==> config.mk <==
export PLATFORM = ihp-sg13g2
export DESIGN_NAME = vec_operand_loader
export DESIGN_NICKNAME = d
export VERILOG_FILES = /design/src/rtl/vec_pkg.sv /design/src/rtl/vec_operand_loader.sv
export SDC_FILE = /design/constraint.sdc
export NUM_CORES = 1
export LEC_CHECK = 0
export BUFFER_PORTS_ARGS = -buffer_cell sg13g2_buf_2
export CAP_MARGIN = 20
export CORE_MARGIN = 24
export CORE_UTILIZATION = 48
export DETAILED_ROUTE_END_ITERATION = 10
export HOLD_SLACK_MARGIN = 0.06
export PLACE_DENSITY = 0.8
export REMOVE_ABC_BUFFERS = 1
export SLEW_MARGIN = 0
export SYNTH_ARGS = -nofsm -noshare
export SYNTH_HDL_FRONTEND = slang
export SYNTH_SLANG_ARGS = --single-unit
==> constraint.sdc <==
create_clock -name clk -period 1.3 [get_ports clk]
set_input_delay 0.13 -clock clk [delete_from_list [all_inputs] [get_ports clk]]
set_output_delay 0.13 -clock clk [all_outputs]
set_load 0.05 [all_outputs]
==> src/rtl/vec_pkg.sv <==
// vec_pkg
// Shared definitions for the vector operand path: the vector and element
// geometry, the vector type handed to alu_vec, and the state encoding of
// the operand loader.
// No ports (package).
package vec_pkg;

  localparam int VEC_SIZE = 256;
  localparam int ELEM     = 16;
  localparam int N_ELEM   = VEC_SIZE / ELEM;
  localparam int ADDR_W   = 16;

  typedef logic [VEC_SIZE-1:0] vec_t;

  typedef enum logic [1:0] {
    IDLE,
    FETCH,
    WAIT,
    DONE
  } loader_state_t;

endpackage

==> src/rtl/vec_operand_loader.sv <==
// vec_operand_loader
// Operand-fetch stage in front of alu_vec. On start it reads N elements of
// vector A and then N elements of vector B, one per cycle, from a
// synchronous element-wide memory. It assembles both vectors and presents
// them with the latched opcode under a valid/ready handshake.
// Ports:
//   clk, rst_n          clock (rising edge) and async active-low reset
//   start               load request, only honoured in IDLE
//   base_a, base_b      element addresses of A[0] and B[0]
//   opcode_in           opcode latched with the accepted start
//   busy                high whenever the loader is not IDLE
//   mem_rd_en/mem_addr  read strobe and address towards the memory
//   mem_rdata           read data, valid one cycle after mem_rd_en
//   vectorA, vectorB    assembled vectors, element 0 in the LSBs
//   opcode              latched opcode
//   out_valid/out_ready result handshake towards the ALU/writeback
module vec_operand_loader
  import vec_pkg::*;
#(
  parameter int vector_size = VEC_SIZE,
  parameter int element     = ELEM,
  parameter int addr_width  = ADDR_W
) (
  input  logic                   clk,
  input  logic                   rst_n,
  input  logic                   start,
  input  logic [addr_width-1:0]  base_a,
  input  logic [addr_width-1:0]  base_b,
  input  logic [2:0]             opcode_in,
  output logic                   busy,
  output logic                   mem_rd_en,
  output logic [addr_width-1:0]  mem_addr,
  input  logic [element-1:0]     mem_rdata,
  output logic [vector_size-1:0] vectorA,
  output logic [vector_size-1:0] vectorB,
  output logic [2:0]             opcode,
  output logic                   out_valid,
  input  logic                   out_ready
);

  localparam int NE    = vector_size / element;
  localparam int CNT_W = $clog2(2 * NE);
  localparam logic [CNT_W-1:0] LAST_CNT = CNT_W'(2 * NE - 1);
  localparam logic [CNT_W-1:0] NE_CNT   = CNT_W'(NE);

  loader_state_t          state_q, state_d;
  logic [CNT_W-1:0]       cnt_q, cnt_d;
  logic [addr_width-1:0]  baseA_q, baseA_d;
  logic [addr_width-1:0]  baseB_q, baseB_d;
  logic [2:0]             opcode_q, opcode_d;
  logic                   capEn_q, capEn_d;
  logic [CNT_W-1:0]       capIdx_q, capIdx_d;
  logic [vector_size-1:0] vecA_q, vecA_d;
  logic [vector_size-1:0] vecB_q, vecB_d;
  logic [CNT_W-1:0]       offset;
  logic [CNT_W-1:0]       slot;

  // State register plus every datapath register; reset clears all of them
  // so an aborted load never leaves a partial vector visible.
  always_ff @(posedge clk or negedge rst_n) begin
    if (!rst_n) begin
      state_q  <= IDLE;
      cnt_q    <= '0;
      baseA_q  <= '0;
      baseB_q  <= '0;
      opcode_q <= '0;
      capEn_q  <= 1'b0;
      capIdx_q <= '0;
      vecA_q   <= '0;
      vecB_q   <= '0;
    end else begin
      state_q  <= state_d;
      cnt_q    <= cnt_d;
      baseA_q  <= baseA_d;
      baseB_q  <= baseB_d;
      opcode_q <= opcode_d;
      capEn_q  <= capEn_d;
      capIdx_q <= capIdx_d;
      vecA_q   <= vecA_d;
      vecB_q   <= vecB_d;
    end
  end

  // Next-state logic and memory-side outputs. The issue counter walks
  // 0..2N-1: the low half addresses A, the high half addresses B. Address
  // arithmetic is plain modulo-2^addr_width, so a base near the top wraps.
  always_comb begin
    state_d   = state_q;
    cnt_d     = cnt_q;
    baseA_d   = baseA_q;
    baseB_d   = baseB_q;
    opcode_d  = opcode_q;
    mem_rd_en = 1'b0;
    mem_addr  = '0;
    out_valid = 1'b0;
    offset    = (cnt_q < NE_CNT) ? cnt_q : (cnt_q - NE_CNT);

    case (state_q)
      IDLE: begin
        if (start) begin
          state_d  = FETCH;
          cnt_d    = '0;
          baseA_d  = base_a;
          baseB_d  = base_b;
          opcode_d = opcode_in;
        end
      end
      FETCH: begin
        mem_rd_en = 1'b1;
        mem_addr  = ((cnt_q < NE_CNT) ? baseA_q : baseB_q) + addr_width'(offset);
        cnt_d     = cnt_q + 1'b1;
        if (cnt_q == LAST_CNT) begin
          state_d = WAIT;
        end
      end
      WAIT: begin
        // The final B element lands on this edge via the capture pipe.
        state_d = DONE;
      end
      DONE: begin
        out_valid = 1'b1;
        if (out_ready) begin
          state_d = IDLE;
        end
      end
      default: state_d = IDLE;
    endcase

    capEn_d  = mem_rd_en;
    capIdx_d = cnt_q;
  end

  // Slot-write decoders: the delayed (rd_en, cnt) pair names the element
  // whose data is on mem_rdata this cycle; data arriving without a
  // preceding read strobe is dropped.
  always_comb begin
    vecA_d = vecA_q;
    vecB_d = vecB_q;
    slot   = '0;
    if (capEn_q) begin
      if (capIdx_q < NE_CNT) begin
        slot = capIdx_q;
        vecA_d[slot*element +: element] = mem_rdata;
      end else begin
        slot = capIdx_q - NE_CNT;
        vecB_d[slot*element +: element] = mem_rdata;
      end
    end
  end

  assign busy    = (state_q != IDLE);
  assign vectorA = vecA_q;
  assign vectorB = vecB_q;
  assign opcode  = opcode_q;

endmodule

==> results.py, run 1 <==
metrics = {
    "run_status": {
        "run_status": "complete, but fails checks",
        "violations": "fanout limit, setup timing",
    },
    "global_routing": {
        "grt_usage": 0.134,
        "first_global_vias": 18962,
        "grt_pass1_wl_mm": 172,
        "grt_overflow": 0,
        "antenna_found_initial": 0,
        "grt_max_degree": 17,
    },
    "detailed_routing": {
        "dr_total_vias": 19065,
        "wl_metal3_mm": 55.6,
        "drcViolationCount": 0,
        "drt-initial-drc-count": 1487,
        "viasPerCell": 6.61,
        "detail_route.wirelength.metal2_mm": 61.2,
        "drtPass1Iterations": 6,
        "routed-wl-metal4_mm": 6.43,
        "routed_wl_mm": 123,
        "detail-route-antenna-nets": 0,
        "wl_per_cell_um": 42.8,
    },
    "pwr": {
        "vdd_ir_drop_max_mv": 26.3,
        "cellLeakagePower_nw": 2350,
        "powerDensity_nw_per_um2": 1620,
    },
    "finish": {
        "layout.cells.non_filler": 2885,
        "multiInputGateArea_um2": 11900,
        "n_fill_cell": 3595,
        "antennaDiodeCount": 0,
        "seqCellArea_um2": 27400,
        "area_growth_pct": 34.6,
        "nets": 2932,
        "fin_util": 0.655,
        "drive_above_1_share": 0.325,
    },
    "timing": {
        "holdWs_ps": 108,
        "slew_headroom": 0.856,
        "rsz0062_at_grt": "true",
        "setup_slack_ps": -692,
        "fmax_mhz": 502,
        "hold_violations": 0,
        "setup_viol": 16,
        "worst_pin_slew_ps": 361,
        "drv_fanout": 1,
        "min_period_ps": 1990,
        "drv_slew": 0,
        "fin_skew_ps": 10.4,
        "min_period_over_period": 1.53,
    },
    "clock_network": {
        "cts.sink_count": 560,
        "clk_path_buf_depth": 3,
        "cts_inserted_buffers": 87,
        "cts-root-buf": "buf_16",
        "cts.clk_slew.worst_paths_ps": 30,
        "clock_latency_ps": 330,
        "cts_tree": "done",
        "htreeDepth": 4,
    },
    "synth": {
        "synthTopCellsByArea": "dfrbpq_1 67%, mux2_1 10%, o21ai_1 7.6%",
        "ys.flop_type": "dfrbpq_1",
        "syn_avg_cell_area_um2": 21.9,
        "ys_ff_latch": 560,
        "yosysWarnings": 1,
        "seq_area_frac_synth": 0.674,
        "synthCells": 1862,
        "syn_area_um2": 40700,
        "netlist.area_leader.share": 0.674,
        "synthTopCellsByCount": "560 x dfrbpq_1, 418 x nand2_1, 340 x o21ai_1, 234 x mux2_1, 79 x buf_2",
        "synth_top_area_cell": "dfrbpq_1",
        "yosysMostFrequentCell": "dfrbpq_1",
        "synth.distinct_cells": 29,
    },
    "worst_setup_path": {
        "r2r_setup_slack_ps": 50,
        "r2r.worst_path.cells": 7,
        "end_kind": "primary output",
        "crit_type": "flip-flop to primary output",
        "regToRegStartpoint": "capIdx_q[1]$_DFF_PN0_",
        "worstPathRequired_ps": 1170,
        "cp_slowest_cell": "a221oi_1",
        "start_kind": "flip-flop",
        "critPathArrivalTime_ps": 1860,
        "critPathLaunch": "capIdx_d[4]$_DFFE_PN0P_",
        "max_stage_delay_ps": 250,
        "path_cells": "mux2_2 > nand3_1 > a221oi_1 > a22oi_1 > buf_8 > buf_16 > or3_1 > and3_1 > buf_4",
        "crit_fanout": 8,
        "r2r_end": "vectorA[119]$_DFFE_PN0P_",
        "setup.worst_path.end": "mem_addr[10]",
    },
    "die": {
        "die_w_um": 339,
        "taps": 0,
        "num_rows": 76,
        "die_h_um": 339,
        "pin_count": 589,
        "die_area_um2": 115000,
        "start_util": 0.487,
        "core_um2": 83600,
    },
    "placed_design": {
        "place_ws_ps": -312,
        "portBuffers": 588,
        "hpwl_mm": 94.9,
        "gp_congestion": 0.637,
        "placed_cells": 2727,
    },
    "hold_path": {
        "hold_path.class": "input pin to flip-flop",
        "hold_path_depth": 2,
    },
    "job": {
        "maxCapViolCount": 0,
    },
}
layer usage:
metal   share of wire  global-route usage
Metal4          0.052             0.00847
Metal3           0.45               0.216
Metal5        0.00078                   0
Metal2           0.50               0.323
layout make-up:
class	count	area share
clock buffer	97	0.0803
multi-input combinational	1124	0.217
sequential	560	0.501
inverter	13	0.00139
timing repair buffer	1091	0.200
placed cells by master (no fill, tap or decap), types with 10 or more instances in the layout:
| master | n |
|---|---|
| inv_1 | 12 |
| and2_1 | 11 |
| or2_1 | 11 |
| buf_2 | 666 |
| nand2_1 | 398 |
| dfrbpq_1 | 557 |
| buf_16 | 98 |
| nand2_2 | 21 |
| mux2_1 | 233 |
| dlygate4sd3_1 | 40 |
| buf_1 | 268 |
| nor2_1 | 11 |
| buf_8 | 64 |
| a22oi_1 | 11 |
| nand3_1 | 10 |
| o21ai_1 | 340 |
| nor2_2 | 12 |
| buf_4 | 52 |
flip-flops by register name, summed over array words and instances, names as in the netlist:
register and flops:
opcode 3, baseB_q 16, capIdx_d 5, capIdx_q 5
vectorA 256, vectorB 256, baseA_q 16, capEn_q 1
state_q 2
critical path, delay by kind of cell, from the launching register on:
family                 cells  cell delay, ps
AO/OA/AOI/OAI              2             430
AND/OR/NAND/NOR            3             410
buffers and inverters      3             310
flip-flops                 1             210
multiplexers               1             170
report_power, final:
group | total (mW) | internal (mW) | switching [mW]
sequential | 38.8 | 34.8 | 3.96
clock | 16.1 | 10.8 | 5.26
combinational | 33.9 | 10.6 | 23.3
total | 88.8 | 56.2 | 32.5
metrics by stage:
step	total power, mW	area, um^2	setup TNS (ps)
floorplan	57.4	39200	-30610
global placement	69.7	48900	-4600
detailed placement	70.7	49000	-8080
CTS	87.8	54400	-7400
global route	91.3	54800	-9850
finish	88.8	54800	-8280
cells by family (layout without fill, tap and decap cells):
family | count (synthesis) | count (layout) | share of synthesized area
simple gates | 508 | 508 | 0.0952
flops | 560 | 560 | 0.674
compound gates | 369 | 369 | 0.0831
xor+xnor | 10 | 10 | 0.00357
buf+inv | 178 | 1201 | 0.0382
mux | 237 | 237 | 0.106
timing repair:
item / 4_1_cts / 5_1_grt
pin swaps: 19 / 22
setup buffers: 8 / 16
gates resized for setup: 64 / 59
endpoints found under the setup margin: 158 / 285
hold buffers: 40 / 0
hold endpoints to repair: 44 / 0
worst min-delay path by stage:
| stage | start | endpoint | slack (ps) |
|---|---|---|---|
| floorplan | rst_n | baseA_q[0]$_DFFE_PN0P_ | 230 |
| global placement | vectorB[102]$_DFFE_PN0P_ | vectorB[102]$_DFFE_PN0P_ | 270 |
| global route | mem_rdata[15] | vectorA[47]$_DFFE_PN0P_ | 80 |
| detailed placement | vectorB[57]$_DFFE_PN0P_ | vectorB[57]$_DFFE_PN0P_ | 270 |
| CTS | mem_rdata[15] | vectorA[47]$_DFFE_PN0P_ | 70 |
| finish | mem_rdata[15] | vectorA[47]$_DFFE_PN0P_ | 110 |
(Power assumes the default switching activity.)
==> run 2: changes to the inputs <==
ABC_AREA = 1   (was not set)
MAX_ROUTING_LAYER = Metal4   (was not set)
==> results.py, run 2 <==
metrics = {
    "detailed_routing": {
        "routed-wl-metal4_mm": 7.78,
        "drtPass1Iterations": 5,
        "drt-initial-drc-count": 1741,
        "drcViolationCount": 0,
        "wl_metal3_mm": 54.6,
        "wl_per_cell_um": 39.2,
        "viasPerCell": 6.43,
        "dr_total_vias": 20792,
        "detail_route.wirelength.metal2_mm": 64.5,
        "routed_wl_mm": 127,
        "detail-route-antenna-nets": 0,
    },
    "worst_setup_path": {
        "crit_buf_inv": 3,
        "crit_fanout": 6,
        "crit_type": "flip-flop to primary output",
        "cp_slowest_cell": "dfrbpq_2",
        "end_kind": "primary output",
        "critPathArrivalTime_ps": 2250,
        "worstPathRequired_ps": 1170,
        "path_cells": "buf_8 > inv_8 > nand2_2 > nand2_2 > nand2_2 > o21ai_1 > nand2_2 > nand2_2 > nand2_2 > nand2_2 > nand4_1 > nor3_2 > nand3_1 > nor3_2 > nand3_1 > nand2_2 > nand2_2 > nor2b_2 > buf_8",
        "start_kind": "flip-flop",
        "max_stage_delay_ps": 180,
        "timing.critical_path.mode_cell": "nand2_2",
        "worst_path_dominant_cell_family": "simple AND/OR/NAND/NOR gates",
    },
    "clock_network": {
        "cts_tree": "done",
        "cts.clk_slew.worst_paths_ps": 20,
        "cts-root-buf": "buf_16",
        "cts_inserted_buffers": 87,
        "htreeDepth": 4,
        "cts.sink_count": 560,
        "clock_latency_ps": 350,
        "clk_path_buf_depth": 3,
    },
    "global_routing": {
        "grt_pass1_wl_mm": 179,
        "grt_max_degree": 17,
        "grt_usage": 0.191,
        "grt_overflow": 0,
        "first_global_vias": 20437,
        "antenna_found_initial": 0,
    },
    "synth": {
        "ys_ff_latch": 560,
        "synth_top_area_cell": "dfrbpq_1",
        "seq_area_frac_synth": 0.678,
        "yosysMostFrequentCell": "dfrbpq_1",
        "syn_avg_cell_area_um2": 19.3,
        "netlist.area_leader.share": 0.678,
        "ys.flop_type": "dfrbpq_1",
        "yosysWarnings": 1,
        "synth.distinct_cells": 28,
        "synthTopCellsByArea": "dfrbpq_1 68%, nor2_1 6.3%, a21oi_1 6.3%",
        "syn_area_um2": 40500,
        "synthCells": 2101,
        "synthTopCellsByCount": "560 x dfrbpq_1, 351 x nor2_1, 280 x a21oi_1, 253 x nand2_1, 215 x o21ai_1",
    },
    "finish": {
        "fin_util": 0.683,
        "layout.cells.non_filler": 3236,
        "n_fill_cell": 3488,
        "drive_above_1_share": 0.326,
        "final_cell_mix": "648 x buf_2, 556 x dfrbpq_1, 318 x nor2_1",
        "multiInputGateArea_um2": 11700,
        "antennaDiodeCount": 0,
        "nets": 3283,
        "area_growth_pct": 40.7,
        "seqCellArea_um2": 27400,
        "layout_commonest_cell": "buf_2",
    },
    "pwr": {
        "cellLeakagePower_nw": 2240,
        "powerDensity_nw_per_um2": 1330,
        "vdd_ir_drop_max_mv": 44.8,
        "power_mw": 75.8,
    },
    "die": {
        "die_h_um": 338,
        "core_um2": 83400,
        "num_rows": 76,
        "die_w_um": 338,
        "taps": 0,
        "start_util": 0.485,
        "pin_count": 589,
        "die_area_um2": 115000,
    },
    "placed_design": {
        "portBuffers": 588,
        "placed_cells": 3066,
        "hpwl_mm": 96.6,
        "gp_congestion": 0.779,
    },
    "timing": {
        "hold_violations": 0,
        "min_period_ps": 2380,
        "drv_slew": 0,
        "fin_skew_ps": 38.4,
        "rsz0062_at_grt": "true",
        "fmax_mhz": 419,
        "drv_fanout": 1,
        "worst_pin_slew_ps": 312,
        "setup_slack_ps": -1080,
        "setup_viol": 31,
        "slew_headroom": 0.875,
        "min_period_over_period": 1.83,
        "holdWs_ps": 139,
    },
    "run_status": {
        "run_status": "complete, but fails checks",
        "violations": "fanout limit, setup timing",
    },
    "hold_path": {
        "hold_path.class": "input pin to flip-flop",
    },
    "job": {
        "maxCapViolCount": 0,
    },
}
[run 2: cell types whose count changed after synthesis, moves of 16 or more]
cell | before | now
a21oi_1 | 15 | 280
nor3_1 | 4 | 47
buf_2 | 79 | 3
a21o_1 | 2 | 30
nor2_1 | 23 | 351
nand3_1 | 10 | 26
nand2_1 | 418 | 253
inv_1 | 13 | 95
mux2_1 | 234 | 50
buf_1 | 72 | 136
nand2b_1 | 3 | 19
o21ai_1 | 340 | 215
[run 2: path summary, 6_finish.rpt]
kind | start | endpoint | slack (ps) | depth (start not counted)
min in group asynchronous | rst_n | vectorA[97]$_DFFE_PN0P_ | 180 | 2
max in group asynchronous | rst_n | vectorA[80]$_DFFE_PN0P_ | 460 | 5
max | capIdx_d[4]$_DFFE_PN0P_ | mem_addr[15] | -1080 | 19
min | mem_rdata[8] | vectorB[152]$_DFFE_PN0P_ | 140 | 3
min reg2reg | vectorB[75]$_DFFE_PN0P_ | vectorB[75]$_DFFE_PN0P_ | 290 | 2
max reg2reg | capIdx_q[2]$_DFF_PN0_ | vectorA[100]$_DFFE_PN0P_ | -50 | 12
[run 2: logic make-up (layout without fill, tap and decap cells)]
logic type | count (synthesis) | in the layout | share of synthesized area
flops | 560 | 560 | 0.678
simple gates | 722 | 722 | 0.136
xor+xnor | 3 | 3 | 0.00108
mux | 50 | 50 | 0.0224
compound gates | 526 | 526 | 0.121
buf+inv | 240 | 1375 | 0.0422
[run 2: what timing repair did]
action	CTS	global route
hold buffers	45	1
pin swaps	16	24
setup buffers	16	21
endpoints found under the hold margin	67	5
setup endpoints to repair	343	190
gates resized for setup	110	69
[run 2: cell type report]
class	instances	area share
multi-input cells	1301	0.206
clock buffers	97	0.0772
flip-flops and latches	560	0.482
inverters	97	0.0102
repair buffers	1181	0.225
[run 2: metal layers]
metal   part of all wire  GRT usage  up-vias
Metal1                 -          -     9660
Metal2              0.51      0.342    10220
Metal3              0.43      0.212      912
Metal4             0.061     0.0127        0
Metal5                 0          -        -
[run 2: worst min-delay path, cell delays in order]
cell and delay (ps):
buf_2 80, inv_1 130, a21oi_1 90
[run 2: per-stage QoR]
stage,area [um^2],worst slack (ps),TNS (ps)
final,57000,-1080,-10150
after global routing,57000,-1230,-13430
after CTS,56500,-942,-9320
after detailed placement,50800,-608,-34790
after global placement,50700,-574,-17490
after floorplan,39300,-1020,-175770
[run 2: power by group]
| part | internal [mW] | switching [mW] |
|---|---|---|
| combinational | 8.17 | 17.8 |
| clock | 10.8 | 5.34 |
| sequential | 30.7 | 2.91 |
==> run 3: changes to the inputs <==
CORE_UTILIZATION = 40   (was 48)
PLACE_DENSITY = 0.68   (was 0.8)
==> results.py, run 3 (synthesis gave the netlist of run 2 again) <==
metrics = {
    "pwr": {
        "power_mw": 77.8,
        "vdd_ir_drop_max_mv": 37.2,
        "power.internal_mw": 51.0,
        "powerDensity_nw_per_um2": 1300,
        "cellLeakagePower_nw": 3100,
        "clkPwrFrac": 0.208,
        "p_comb_frac": 0.358,
        "switching_share": 0.344,
        "p_seq_frac": 0.434,
        "power_switching_mw": 26.7,
    },
    "clock_network": {
        "clk_path_buf_depth": 3,
        "htreeDepth": 4,
        "clock_latency_ps": 350,
        "cts.sink_count": 560,
        "cts_tree": "done",
        "cts-root-buf": "buf_16",
        "cts_inserted_buffers": 87,
        "cts.clk_slew.worst_paths_ps": 20,
    },
    "timing": {
        "rsz0062_at_grt": "true",
        "setup_slack_ps": -1120,
        "fin_skew_ps": 23.8,
        "min_period_over_period": 1.86,
        "setup_viol": 80,
        "drv_fanout": 1,
        "worst_pin_slew_ps": 349,
        "setup_tns_ps": -13530,
        "fmax_mhz": 414,
        "holdWs_ps": 147,
        "min_period_ps": 2420,
        "drv_slew": 0,
        "hold_violations": 0,
        "slew_headroom": 0.861,
    },
    "finish": {
        "final_cell_mix": "664 x buf_2, 555 x dfrbpq_1, 279 x buf_1",
        "drive_above_1_share": 0.395,
        "nets": 3334,
        "antennaDiodeCount": 0,
        "layout.cells.non_filler": 3287,
        "area_growth_pct": 48.1,
        "layout_commonest_cell": "buf_2",
        "fin_util": 0.601,
        "stdcell_area_um2": 60000,
    },
    "worst_setup_path": {
        "crit_type": "flip-flop to primary output",
        "end_kind": "primary output",
        "regToRegStartpoint": "capIdx_q[1]$_DFF_PN0_",
        "critPathArrivalTime_ps": 2290,
        "worstPathRequired_ps": 1170,
        "crit_fanout": 3,
        "critPathLaunch": "capIdx_d[4]$_DFFE_PN0P_",
        "start_kind": "flip-flop",
        "r2r.worst_path.cells": 12,
    },
    "placed_design": {
        "gp_congestion": 0.781,
        "place_area_um2": 50900,
        "portBuffers": 588,
        "placed_cells": 3066,
        "hpwl_mm": 101,
        "place_ws_ps": -673,
    },
    "die": {
        "core_um2": 99700,
        "die_w_um": 366,
        "taps": 0,
        "die_h_um": 366,
        "die_area_um2": 134000,
        "pin_count": 589,
        "num_rows": 83,
        "start_util": 0.406,
    },
    "hold_path": {
        "hold_path_startpoint": "mem_rdata[5]",
        "hold_path.class": "input pin to flip-flop",
        "hold_path_depth": 4,
    },
    "detailed_routing": {
        "dr_total_vias": 20545,
        "detail-route-antenna-nets": 0,
        "viasPerCell": 6.25,
        "drtPass1Iterations": 5,
        "drt-initial-drc-count": 1296,
        "drcViolationCount": 0,
        "wl_per_cell_um": 39.8,
        "routed_wl_mm": 131,
    },
    "run_status": {
        "run_status": "complete, but fails checks",
        "violations": "fanout limit, setup timing",
    },
    "global_routing": {
        "antenna_found_initial": 0,
        "use_metal4": 0.00326,
        "grt_pass1_wl_mm": 179,
        "grt-busiest-layer": "Metal2",
        "grt.metal3_usage": 0.195,
        "grt_usage": 0.167,
        "grt_max_degree": 17,
        "grtUsagemetal2": 0.295,
        "first_global_vias": 20584,
        "grt_overflow": 0,
    },
    "job": {
        "maxCapViolCount": 0,
    },
}
## run 3: repair_timing
| action | 4_1_cts | 5_1_grt |
|---|---|---|
| pin swaps | 25 | 48 |
| endpoints found under the hold margin | 55 | 0 |
| setup buffers | 73 | 52 |
| hold buffers | 44 | 0 |
| setup endpoints to repair | 472 | 358 |
| resized for setup | 197 | 318 |
## run 3: path summary, 6_finish.rpt
| path | end | slack, ps |
|---|---|---|
| worst max register to register | vectorB[241]$_DFFE_PN0P_ | -70 |
| min in group asynchronous | vectorB[105]$_DFFE_PN0P_ | 270 |
| worst min register to register | vectorB[8]$_DFFE_PN0P_ | 280 |
| max in group asynchronous | vectorB[53]$_DFFE_PN0P_ | 540 |
| worst min-delay path | vectorB[165]$_DFFE_PN0P_ | 150 |
| worst max-delay path | mem_addr[15] | -1120 |
## run 3: layout make-up
cell class	count	area (um^2)
multi-input combinational	1301	12400
fill	4772	39700
clock buffer	97	4400
sequential	560	27400
inverter	97	650
timing repair buffer	1232	15100
## run 3: layer usage
metal | wire length [um] | share of wire
Metal3 | 57900 | 0.44
Metal2 | 68300 | 0.52
Metal5 | 0 | 0
Metal4 | 4600 | 0.035
## run 3: power by group through the flow
stage / Combinational (mW) / Sequential, mW / Clock (mW)
after global routing: 29.2 / 34.1 / 16.8
after detailed placement: 24.4 / 33.5 / 0
after CTS: 26.1 / 33.5 / 16.2
after global placement: 24.0 / 33.3 / 0
final: 27.9 / 33.7 / 16.2
after floorplan: 5.61 / 41.6 / 0
## run 3: critical path, cell delays in order (launching register included)
cell and delay (ps):
dfrbpq_2 190, buf_8 80, inv_8 20, nand2_2 40, nand2_2 40, nand2_2 50, o21ai_1 190, nand2_2 100
nand2_2 50, nand2_2 60, nand2_2 40, nand4_1 160, nor3_2 130, nand3_1 180, nor3_2 140, buf_2 110
nand4_1 120, nor2b_2 130, buf_8 90
